`src/rtl/uart_tx_ctrl.sv`:
```
// UART transmit frame sequencer: loads the TX serializer, then walks the line through
// start, LSB-first data, optional parity and one or two stop bits on each baud tick.
module uart_tx_ctrl #(
    parameter int unsigned WIDTH = 8
) (
    input  logic             clk,
    input  logic             rst_n,
    input  logic             baud_tick,
    input  logic             tx_valid,
    input  logic [WIDTH-1:0] tx_data,
    output logic             tx_ready,
    input  logic             par_en,
    input  logic             par_odd,
    input  logic             two_stop,
    input  logic             ser_data,
    output logic             ser_load,
    output logic             ser_shift_en,
    output logic             tx_out,
    output logic             busy,
    output logic             frame_done
);

    localparam int unsigned CW = (WIDTH > 1) ? $clog2(WIDTH) : 1;
    localparam logic [CW-1:0] LAST_BIT = CW'(WIDTH - 1);

    typedef enum logic [2:0] {
        IDLE,
        ALIGN,
        START,
        DATA,
        PARITY,
        STOP1,
        STOP2
    } state_e;

    state_e        state_q, state_d;
    logic [CW-1:0] cnt_q, cnt_d;
    logic          tx_out_q, tx_out_d;
    logic          busy_q, busy_d;
    logic          load_q, load_d;
    logic          shift_q, shift_d;
    logic          done_q, done_d;
    logic          par_en_q, par_en_d;
    logic          par_bit_q, par_bit_d;
    logic          two_stop_q, two_stop_d;

    // State and output registers; reset parks the line high.
    always_ff @(posedge clk or negedge rst_n) begin
        if (!rst_n) begin
            state_q    <= IDLE;
            cnt_q      <= '0;
            tx_out_q   <= 1'b1;
            busy_q     <= 1'b0;
            load_q     <= 1'b0;
            shift_q    <= 1'b0;
            done_q     <= 1'b0;
            par_en_q   <= 1'b0;
            par_bit_q  <= 1'b0;
            two_stop_q <= 1'b0;
        end else begin
            state_q    <= state_d;
            cnt_q      <= cnt_d;
            tx_out_q   <= tx_out_d;
            busy_q     <= busy_d;
            load_q     <= load_d;
            shift_q    <= shift_d;
            done_q     <= done_d;
            par_en_q   <= par_en_d;
            par_bit_q  <= par_bit_d;
            two_stop_q <= two_stop_d;
        end
    end

    // Shift enable is raised on the same edge a data bit is registered, so the
    // serializer advances one clk later, well before the next tick samples it.
    always_comb begin
        state_d    = state_q;
        cnt_d      = cnt_q;
        tx_out_d   = tx_out_q;
        busy_d     = busy_q;
        load_d     = 1'b0;
        shift_d    = 1'b0;
        done_d     = 1'b0;
        par_en_d   = par_en_q;
        par_bit_d  = par_bit_q;
        two_stop_d = two_stop_q;

        unique case (state_q)
            IDLE: begin
                if (tx_valid) begin
                    state_d    = ALIGN;
                    load_d     = 1'b1;
                    busy_d     = 1'b1;
                    par_en_d   = par_en;
                    par_bit_d  = (^tx_data) ^ par_odd;
                    two_stop_d = two_stop;
                end
            end
            ALIGN: begin
                if (baud_tick) begin
                    state_d  = START;
                    tx_out_d = 1'b0;
                end
            end
            START: begin
                if (baud_tick) begin
                    state_d  = DATA;
                    tx_out_d = ser_data;
                    cnt_d    = '0;
                    shift_d  = 1'b1;
                end
            end
            DATA: begin
                if (baud_tick) begin
                    if (cnt_q != LAST_BIT) begin
                        tx_out_d = ser_data;
                        cnt_d    = CW'(cnt_q + 1'b1);
                        shift_d  = 1'b1;
                    end else if (par_en_q) begin
                        state_d  = PARITY;
                        tx_out_d = par_bit_q;
                    end else begin
                        state_d  = STOP1;
                        tx_out_d = 1'b1;
                    end
                end
            end
            PARITY: begin
                if (baud_tick) begin
                    state_d  = STOP1;
                    tx_out_d = 1'b1;
                end
            end
            STOP1: begin
                if (baud_tick) begin
                    if (two_stop_q) begin
                        state_d = STOP2;
                    end else begin
                        state_d = IDLE;
                        busy_d  = 1'b0;
                        done_d  = 1'b1;
                    end
                end
            end
            STOP2: begin
                if (baud_tick) begin
                    state_d = IDLE;
                    busy_d  = 1'b0;
                    done_d  = 1'b1;
                end
            end
            default: state_d = IDLE;
        endcase
    end

    assign tx_ready     = (state_q == IDLE);
    assign ser_load     = load_q;
    assign ser_shift_en = shift_q;
    assign tx_out       = tx_out_q;
    assign busy         = busy_q;
    assign frame_done   = done_q;

endmodule

```
`config.mk`:
```
export PLATFORM = ihp-sg13g2
export DESIGN_NAME = uart_tx_ctrl
export DESIGN_NICKNAME = d
export VERILOG_FILES = /design/src/rtl/uart_tx_ctrl.sv
export SDC_FILE = /design/constraint.sdc
export NUM_CORES = 1
export LEC_CHECK = 0
export BUFFER_PORTS_ARGS = -buffer_cell sg13g2_buf_4
export CAP_MARGIN = 20
export CORE_AREA = 24 24 87 90
export DETAILED_ROUTE_END_ITERATION = 10
export DIE_AREA = 0 0 111 114
export GPL_TIMING_DRIVEN = 0
export PLACE_DENSITY = 0.58
export SYNTH_ARGS = -nofsm -noshare
export SYNTH_HDL_FRONTEND = slang
export SYNTH_SLANG_ARGS = --single-unit
```
`constraint.sdc`:
```
create_clock -name clk -period 1 [get_ports clk]
set_clock_uncertainty 0.1 [all_clocks]
set_input_delay 0.2 -clock clk [delete_from_list [all_inputs] [get_ports clk]]
set_output_delay 0.2 -clock clk [all_outputs]
set_load 0.01 [all_outputs]
```
### Yosys cells after proc, flatten, opt, wreduce, memory -nomap -nowiden

Index checks and enable logic that the tools add are counted.
Widths: inputs -> output; s select.

* $add $sub $neg: 1
* equal/unequal tests: 17
* mux-type cells: 34
* bitwise operators: 1
* reductions and logical operators: 10

Operators with widths (count)
* $mux 3: 11
* $pmux 3 s7: 1
* $ne 2x2->1 const B: 10
* $mux 1: 17
* $reduce_and 5->1: 2
* $eq 3x3->1 const B: 3
* $reduce_and 8->1: 1
* $reduce_xor 8->1: 1
* $eq 3x2->1 const B: 2
* $pmux 3 s2: 1
* $pmux 1 s2: 2
* $pmux 1 s4: 1
* $reduce_and 4->1: 1
* $reduce_bool 4->1: 1
* $add 3x1->3 const B: 1
* $eq 3x1->1 const B: 1
* $logic_not 3->1: 1
* $ne 3x3->1 const B: 1
* $pmux 1 s3: 1
* $reduce_bool 3->1: 1
* $reduce_and 2->1: 1
* $reduce_bool 2->1: 1
* $xor 1x1->1: 1

* bits in registers: 14
* output and inout port bits: 6
* word-level logic and storage cells: 73

### Depth between registers and ports, before layout

Gate-level depths: netlist of run 1.

* depth after elaboration: 4
* depth in mapped cells: 6
* gate-level depth less buffers: 5

### Least setup slack after synthesis of run 1

No wires, ideal clock.

* path kind: reg2reg
* start point: register state_q[2]
* end point: register state_q[1]
* library setup time: 0.122 ns
* arrival: 0.856 ns
* data required time: 0.778 ns
* setup slack: -0.078 ns
* stages on the path, launching flop included: 6
* buffers on the path: 1
* clock period less this slack: 1.078 ns
* cells stage by stage: dfrbpq_1 -> buf_8 -> nor3_2 -> nor3_1 -> a221oi_1 -> mux2_1

* word-level cells in the longest chain between the ends: 3
* elaborated cells on any way between the ends: 17
* classes of those cells: 14 x eq/ne; 1 x mux; 2 x reduce/logical

Ends and longest elaborated chain
* from (decl): RTL line 36 `state_e state_q, state_d;`
* from (signal assigned): RTL line 61 `state_q <= state_d;`
* $logic_not 3->1 *
* net tx_ready: RTL line 11 `output logic tx_ready,`
* $ne 2x2->1 (no line)
* $reduce_and 8->1 (no line)

Mark *: on every way through the listed nets, which the timed path passes. The rest lies on a longest branch.
A chain may end at the register's enable or synchronous reset.

### Worst setup path in the final report of run 1

* start point: register state_q[1]
* end point: register state_q[1]

* word-level cells in the longest chain between the ends: 3
* elaborated cells on any way between the ends: 17
* classes of those cells: 14 x eq/ne; 1 x mux; 2 x reduce/logical

Ends and longest elaborated chain
* $eq 3x2->1, or another cell as far along: RTL line 88 `unique case (state_q)`
* $ne 2x2->1 (no line)
* $reduce_and 8->1 (no line)

Parallel ways exist; a longest one is shown, timed or not.

==> impl_metrics.yaml, run 1 <==
clock_tree:
  cts_hold_buf: 0
  cts.clk_slew.worst_paths_ps: 70
  clock-sinks: 14
  htree_levels: 1
  root_buffer: "buf_2"
  cts_max_path_buffers: 2
  cts_made_buffers: 3
  cts_tree: "built"
  insertion_delay_ps: 170
route:
  dr_wl_metal4_um: 49
  drc: 0
  wl_metal2_um: 1420
  viasPerCell: 5.36
  post_drt_wl_per_cell_um: 22.4
  num_vias: 654
  top_layer: "Metal4"
  finalWirelength_um: 2740
  wl_metal3_um: 1260
  drtIter0Drc: 60
  ant_nets: 0
  dr.pass1.iters: 3
critical_path:
  cp_max_fo: 8
  critPathRequiredTime_ps: 970
  critPathTopFamily: "buffers and inverters"
  setup.worst_path.class: "reg2reg"
  arrival_ps: 1050
  slowest_stage: "dfrbpq_2"
  cp_cell_sequence: "buf_8, buf_16, and3_1, nor3_1, a221oi_1, buf_2, mux2_1"
  end_kind: "flip-flop"
  max_stage_delay_ps: 230
  cp_num_cells: 7
  cp-start-kind: "flip-flop"
  critPathBufInv: 3
  ff2ff_path_depth: 7
timing:
  drv_fanout: 0
  final_max_slew_viol_count: 0
  min_period_over_period_pct: 109
  hold_viol: 0
  fin_ws_ps: -87.3
  tightest_slew_ps: 238
  rsz0062_at_grt: "yes"
  whs_ps: 110
  setup_tns_ps: -384
  min_period_ps: 1090
  max_freq_mhz: 920
  maxSlewHeadroom_pct: 90.5
  setup_viol: 8
synthesis:
  syn_nets: 100
  synth_seq_cells: 14
  yosysUniqueCellTypes: 25
  ys_seq_area_share_pct: 49.0
  ys_warn_count: 1
  netlist_instances: 84
  avgSynthCellArea_um2: 16.7
  synthesis.area_um2: 1400
global_route:
  grt_max_degree: 9
  grt-ovfl-total: 0
  antenna_found_initial: 0
  grt_pass1_wl_um: 4450
  first_global_vias: 688
  track_usage_pct: 3.18
die:
  dieHeight_um: 114
  ios: 22
  tapCellCount: 0
  die_w_um: 111
  die_area_um2: 12700
  core_region_area_um2: 3800
  placementRows: 16
  start_util_pct: 36.8
final_layout:
  nNetsFinal: 140
  final_cell_area_um2: 1960
  drive_gt1_share_pct: 34.4
  n_antenna_cell: 0
  fin_util_pct: 51.6
  area_growth_syn_to_layout_pct: 40.2
hold_path:
  worstHoldPathCells: 2
  hp-class: "in2reg"
status:
  violations: "setup timing"
  outcome: "finished, violations left"
place:
  dpl.hpwl_um: 2160
  placed_area_um2: 1740
  routabilityCongestion: 0.541
  io_buffers: 21
power_and_ir_drop:
  powerDensity_nw_per_um2: 1170
  ir_worst_vdd_mv: 5.84
  power_leakage_nw: 132
  p_total_mw: 2.29
job:
  maxCapViolations: 0
[cell type report]
cell class	count	area, µm²
Sequential cell	14	691
Multi-Input combinational cell	58	639
Timing Repair Buffer	37	513
Clock buffer	3	27.2
Buffer	2	47.2
Inverter	8	43.5
Fill cell	218	1840
[routing by layer]
layer   global-route usage [%]  vias up
Metal2                    8.18      273
Metal5                       0        -
Metal3                    4.97        8
Metal1                       -      373
Metal4                       0        0
[kinds of logic after synthesis]
group | after synthesis | share of synthesized area (%)
simple gates | 26 | 17.6
compound gates | 21 | 14.5
flops | 14 | 49.0
buf+inv | 12 | 6.62
xor+xnor | 8 | 8.30
mux | 3 | 3.89
[synthesized netlist by cell type]
library cell	instances	area (µm²)
nor3_2	1	16.3
nand3b_1	1	12.7
nand3_1	2	18.1
nand4_1	1	10.9
a21oi_1	6	54.4
buf_8	1	23.6
nand2_2	1	10.9
nor3_1	1	9.07
nand2_1	6	43.5
nor2b_1	3	27.2
inv_1	8	43.5
mux2_1	3	54.4
buf_2	2	18.1
a21o_1	1	12.7
buf_1	1	7.26
or2_1	1	9.07
and2_1	4	36.3
xnor2_1	7	102
o21ai_1	11	99.8
dfrbpq_1	14	686
and3_1	2	25.4
a22oi_1	2	21.7
a221oi_1	1	14.5
xor2_1	1	14.5
nand2b_1	3	27.2
[metrics by stage]
step,instances,setup WS [ps]
after global routing,122,-141
after global placement,105,-135
after CTS,119,-98.2
final,122,-87.3
after floorplan,84,-55.3
after detailed placement,110,-324
[registers in the layout, summed over array words and instances, names as in the netlist]
register and cells:
frame_done 1, par_bit_q 1, state_q 3, cnt_q 3, busy 1, ser_shift_en 1, par_en_q 1, two_stop_q 1
tx_out 1, ser_load 1
[cell usage in the layout, fill, tap and decap left out, drive strengths merged]
| cell | instances |
|---|---|
| and3 | 2 |
| a22oi | 2 |
| inv | 8 |
| nand2 | 7 |
| nor3 | 2 |
| a221oi | 1 |
| a21o | 1 |
| and2 | 4 |
| mux2 | 3 |
| dfrbpq | 14 |
| buf | 42 |
| a21oi | 6 |
| nand4 | 1 |
| nor2b | 3 |
| nand2b | 3 |
| o21ai | 11 |
| xor2 | 1 |
| nand3b | 1 |
| nand3 | 2 |
| or2 | 1 |
| xnor2 | 7 |
[worst paths after layout]
path	start	to	slack, ps
worst max register to register	state_q[1]$_DFFE_PN0P_	state_q[1]$_DFFE_PN0P_	-90
worst min register to register	par_bit_q$_DFFE_PN0P_	par_bit_q$_DFFE_PN0P_	190
worst max-delay path	state_q[1]$_DFFE_PN0P_	state_q[1]$_DFFE_PN0P_	-90
max in group asynchronous	rst_n	busy$_DFFE_PN0P_	410
worst min-delay path	par_en	par_en_q$_DFFE_PN0P_	110
min in group asynchronous	rst_n	cnt_q[2]$_DFFE_PN0P_	290
[report_power, final]
part / switching, mW / internal, mW
registers: 0.0918 / 1.03
clock network: 0.105 / 0.0605
logic: 0.391 / 0.609
total: 0.588 / 1.70
[worst register-to-register path: stages, from the launching register on]
cell and delay, ps:
dfrbpq_2 230, buf_8 80, buf_16 70, and3_1 100
nor3_1 30, a221oi_1 100, buf_2 130, mux2_1 150
[timing repair]
| item | 4_1_cts | 5_1_grt |
|---|---|---|
| setup endpoints to repair | 11 | 12 |
| setup buffers | 8 | 3 |
| pin swaps | 9 | 6 |
| resized for setup | 16 | 6 |
(Power assumes the default switching activity.)
==> inputs of run 2 (changes only) <==
- PLACE_DENSITY: 0.58 -> 0.64
==> run 2 against run 1 <==
- the run still ends with setup timing unresolved
- combinational power rose by 8%
- cell count rose by 1.6%
- core utilization rose by 1.0 points
- maximum frequency fell by 0.66%
- design area rose by 2.0%
- critical path depth did not move
- count of clock-buffer cells in the layout did not move
- first-iteration DRC count did not move
- sequential power barely moved
- sequential share of layout area fell by 0.70 points
- via count fell by 0.92%
- largest cell class unchanged
==> impl_metrics.yaml, run 2 (same netlist as run 1, synthesis figures left out) <==
timing:
  rsz0062_at_grt: "yes"
  hold_viol: 0
  setup_tns_ps: -362
  final_max_slew_viol_count: 0
  drv_fanout: 0
  min_period_over_period_pct: 109
  whs_ps: 107
  max_freq_mhz: 914
  min_period_ps: 1090
  fin_ws_ps: -94.6
  tightest_slew_ps: 242
  setup_viol: 6
  maxSlewHeadroom_pct: 90.4
die:
  die_w_um: 111
  dieHeight_um: 114
  core_region_area_um2: 3800
  ios: 22
  die_area_um2: 12700
  placementRows: 16
  tapCellCount: 0
  start_util_pct: 36.8
place:
  dpl.hpwl_um: 2280
  io_buffers: 21
  routabilityCongestion: 0.533
  placed_cells_incl_taps: 110
route:
  ant_nets: 0
  drtIter0Drc: 60
  num_vias: 648
  post_drt_wl_per_cell_um: 23.1
  viasPerCell: 5.23
  finalWirelength_um: 2860
  drc: 0
  dr.pass1.iters: 4
power_and_ir_drop:
  ir_worst_vdd_mv: 14.1
  swShare_pct: 25.4
  pwr-share-clk_pct: 7.0
  p_int_mw: 1.77
  p_total_mw: 2.37
  combinationalPowerShare_pct: 45.6
  seqPwrFrac_pct: 47.4
  power_leakage_nw: 128
  p_switching_uw: 602
  powerDensity_nw_per_um2: 1180
final_layout:
  nNetsFinal: 142
  fin_util_pct: 52.6
  fillers: 220
  final_common_cell: "buf_4"
  n_antenna_cell: 0
  final_cell_mix: "buf_4, o21ai_1, dfrbpq_1, buf_1"
  largestRegisters: "cnt_q (3), state_q (3)"
  area_growth_syn_to_layout_pct: 43.1
  instances_no_fill: 124
  drive_gt1_share_pct: 33.1
global_route:
  grt-ovfl-total: 0
  grt_pass1_wl_um: 4730
  antenna_found_initial: 0
  track_usage_pct: 3.41
  grt_max_degree: 9
  first_global_vias: 712
clock_tree:
  clock-sinks: 14
  cts_made_buffers: 3
  cts_hold_buf: 0
  insertion_delay_ps: 170
  cts_max_path_buffers: 2
  cts.clk_slew.worst_paths_ps: 80
  htree_levels: 1
  cts_tree: "built"
  root_buffer: "buf_2"
critical_path:
  arrival_ps: 1060
  cp-start-kind: "flip-flop"
  critPathRequiredTime_ps: 970
  r2r_slack_ps: -90
  critPathBufInv: 3
  critPathTopFamily: "buffers and inverters"
  max_stage_delay_ps: 220
  cp_cell_sequence: "buf_8, buf_16, and3_1, nor3_2, a221oi_1, buf_2, mux2_1"
  slowest_stage: "dfrbpq_2"
  cp_max_fo: 4
  end_kind: "flip-flop"
  setup.worst_path.class: "reg2reg"
status:
  outcome: "finished, violations left"
  violations: "setup timing"
job:
  maxCapViolations: 0
hold_path:
  hp-class: "in2reg"
-- run 2: changes by cell type in the layout (fill, tap and decap cells not counted), sizes merged --
| cell | delta |
|---|---|
| buf | +2 |
-- run 2: final timing paths --
kind | startpoint | end | cells after the start
hold / removal | two_stop | two_stop_q$_DFFE_PN0P_ | 2
min in group asynchronous | rst_n | cnt_q[2]$_DFFE_PN0P_ | 2
hold reg to reg | par_bit_q$_DFFE_PN0P_ | par_bit_q$_DFFE_PN0P_ | 2
max in group asynchronous | rst_n | busy$_DFFE_PN0P_ | 2
setup reg to reg | state_q[0]$_DFFE_PN0P_ | state_q[1]$_DFFE_PN0P_ | 7
setup / recovery | state_q[0]$_DFFE_PN0P_ | state_q[1]$_DFFE_PN0P_ | 7
-- run 2: metal layers --
metal,GRT usage [%],routed length [µm],up-vias
Metal5,0,0,-
Metal4,0,50,0
Metal3,5.46,1290,14
Metal2,8.60,1520,259
Metal1,-,-,375
-- run 2: metrics by stage --
stage               setup slack [ps]  cell area [µm²]
CTS                            -75.0             1990
floorplan                      -55.3             1400
detailed placement              -316             1740
finish                         -94.6             2000
global route                    -144             2000
global placement                -121             1700
-- run 2: final cells by class --
cell class	count	area (µm²)	share of cell area (%)
timing repair buffer	39	559	27.9
inverter	8	45.4	2.27
sequential	14	691	34.5
multi-input combinational	58	631	31.6
clock buffer	3	27.2	1.36
buffer	2	47.2	2.36
-- run 2: worst register-to-register path, stage delays in order (launching register included) --
cell	delay [ps]
dfrbpq_2	220
buf_8	80
buf_16	60
and3_1	120
nor3_2	30
a221oi_1	100
buf_2	130
mux2_1	150
-- run 2: what timing repair did --
item	4_1_cts	5_1_grt
pin swaps	8	5
endpoints found under the setup margin	11	11
setup buffers	11	2
resized for setup	20	1
-- run 2: power by group through the flow --
stage               Combinational (mW)  Clock (mW)  Sequential [mW]
finish                            1.08       0.167             1.12
global route                      1.18       0.195             1.14
CTS                               1.07       0.176             1.12
detailed placement               0.696           0             1.12
global placement                 0.666           0             1.12
floorplan                        0.466           0             1.11
==> inputs of run 3 (changes only) <==
- PLACE_DENSITY: 0.64 -> 0.62
- clock period: 1 -> 1.21 ns (I/O delays scaled with it)
==> run 3 against run 2 <==
- the run now ends clean
- critical path depth shrank 4
- cell count fell by 3.2%
- wire length rose by 2.2%
- flip-flop and latch count is the same
- critical path type is now reg2out
- critical endpoint is now tx_ready
==> impl_metrics.yaml, run 3 (same netlist as run 1, synthesis figures left out) <==
hold_path:
  worstHoldPathCells: 2
  hp-class: "in2reg"
job:
  maxCapViolations: 0
timing:
  setup_tns_ps: 0
  final_max_slew_viol_count: 0
  setup_viol: 0
  min_period_ps: 1140
  maxSlewHeadroom_pct: 91.0
  min_period_over_period_pct: 94.3
  max_freq_mhz: 877
  tightest_slew_ps: 226
  drv_fanout: 0
  hold_viol: 0
  whs_ps: 149
critical_path:
  slowest_stage: "dfrbpq_2"
  max_stage_delay_ps: 220
  critPathTopFamily: "buffers and inverters"
  cp_cell_sequence: "buf_16, nor3_2, buf_4"
  critPathRequiredTime_ps: 870
  critPathBufInv: 2
  setup.worst_path.class: "reg2out"
  cp_max_fo: 6
  cp-start-kind: "flip-flop"
  end_kind: "primary output"
  arrival_ps: 800
  cp_num_cells: 3
  ff2ff_path_depth: 7
clock_tree:
  htree_levels: 1
  clock-sinks: 14
  cts_hold_buf: 0
  cts.clk_slew.worst_paths_ps: 80
  cts_made_buffers: 3
  cts_max_path_buffers: 2
  insertion_delay_ps: 170
  root_buffer: "buf_2"
  cts_tree: "built"
die:
  die_area_um2: 12700
  core_region_area_um2: 3800
  start_util_pct: 36.8
  ios: 22
  placementRows: 16
  die_w_um: 111
  tapCellCount: 0
  dieHeight_um: 114
route:
  viasPerCell: 5.88
  wl_metal2_um: 1440
  finalWirelength_um: 2920
  top_layer: "Metal4"
  num_vias: 705
  ant_nets: 0
  drtIter0Drc: 75
  post_drt_wl_per_cell_um: 24.3
  dr.pass1.iters: 4
  wl_metal3_um: 1320
  drc: 0
  dr_wl_metal4_um: 161
power_and_ir_drop:
  powerDensity_nw_per_um2: 941
  power_leakage_nw: 133
  ir_worst_vdd_mv: 6.12
  p_total_mw: 1.81
final_layout:
  final_cell_area_um2: 1920
  area_growth_syn_to_layout_pct: 37.4
  largestRegisters: "cnt_q (3), state_q (3)"
  nNetsFinal: 138
  n_antenna_cell: 0
  fin_util_pct: 50.5
  drive_gt1_share_pct: 31.7
  final_common_cell: "buf_4"
  final_cell_mix: "buf_4, o21ai_1, dfrbpq_1, buf_1, inv_1"
global_route:
  grt_pass1_wl_um: 4510
  antenna_found_initial: 0
  grt-ovfl-total: 0
  grt_max_degree: 9
  track_usage_pct: 3.30
  first_global_vias: 694
place:
  dpl.hpwl_um: 2240
  routabilityCongestion: 0.501
  placed_area_um2: 1740
  io_buffers: 21
status:
  outcome: "completed"
-- run 3: changes by cell type in the layout (fill, tap and decap cells not counted), sizes merged --
cell	before	now
buf	44	40
-- run 3: path summary, 6_finish.rpt --
path | startpoint | endpoint | slack, ps
max in group asynchronous | rst_n | ser_load$_DFF_PN0_ | 340
hold / removal | two_stop | two_stop_q$_DFFE_PN0P_ | 150
hold reg to reg | busy$_DFFE_PN0P_ | busy$_DFFE_PN0P_ | 210
min in group asynchronous | rst_n | state_q[2]$_DFFE_PN0P_ | 370
setup / recovery | state_q[2]$_DFFE_PN0P_ | tx_ready | 70
setup reg to reg | state_q[2]$_DFFE_PN0P_ | state_q[0]$_DFFE_PN0P_ | 70
-- run 3: per-layer routing --
metal / track usage, % / vias to the layer above
Metal1: - / 366
Metal2: 8.37 / 308
Metal3: 5.26 / 31
Metal4: 0 / 0
Metal5: 0 / -
-- run 3: cell type report --
type | count | area [µm²]
plain buffers | 3 | 54.4
fillers | 221 | 1880
repair buffers | 34 | 474
inverters | 8 | 43.5
clock buffers | 3 | 27.2
flip-flops and latches | 14 | 691
multi-input cells | 58 | 631
-- run 3: power by group --
part | switching, mW | internal, mW
logic | 0.312 | 0.430
clock network | 0.0860 | 0.0499
registers | 0.0791 | 0.852
total | 0.477 | 1.33
-- run 3: timing repair --
action | CTS | global route
pin swaps | 3 | 3
endpoints found under the setup margin | 7 | 4
resized for setup | 5 | 12
setup buffers | 5 | 3
-- run 3: metrics by stage --
stage / worst slack, ps / std cells
after floorplan: 132 / 84
after global placement: 61.8 / 105
after detailed placement: -121 / 110
after CTS: 13.9 / 118
after global routing: -3.24 / 120
final: 69.4 / 120
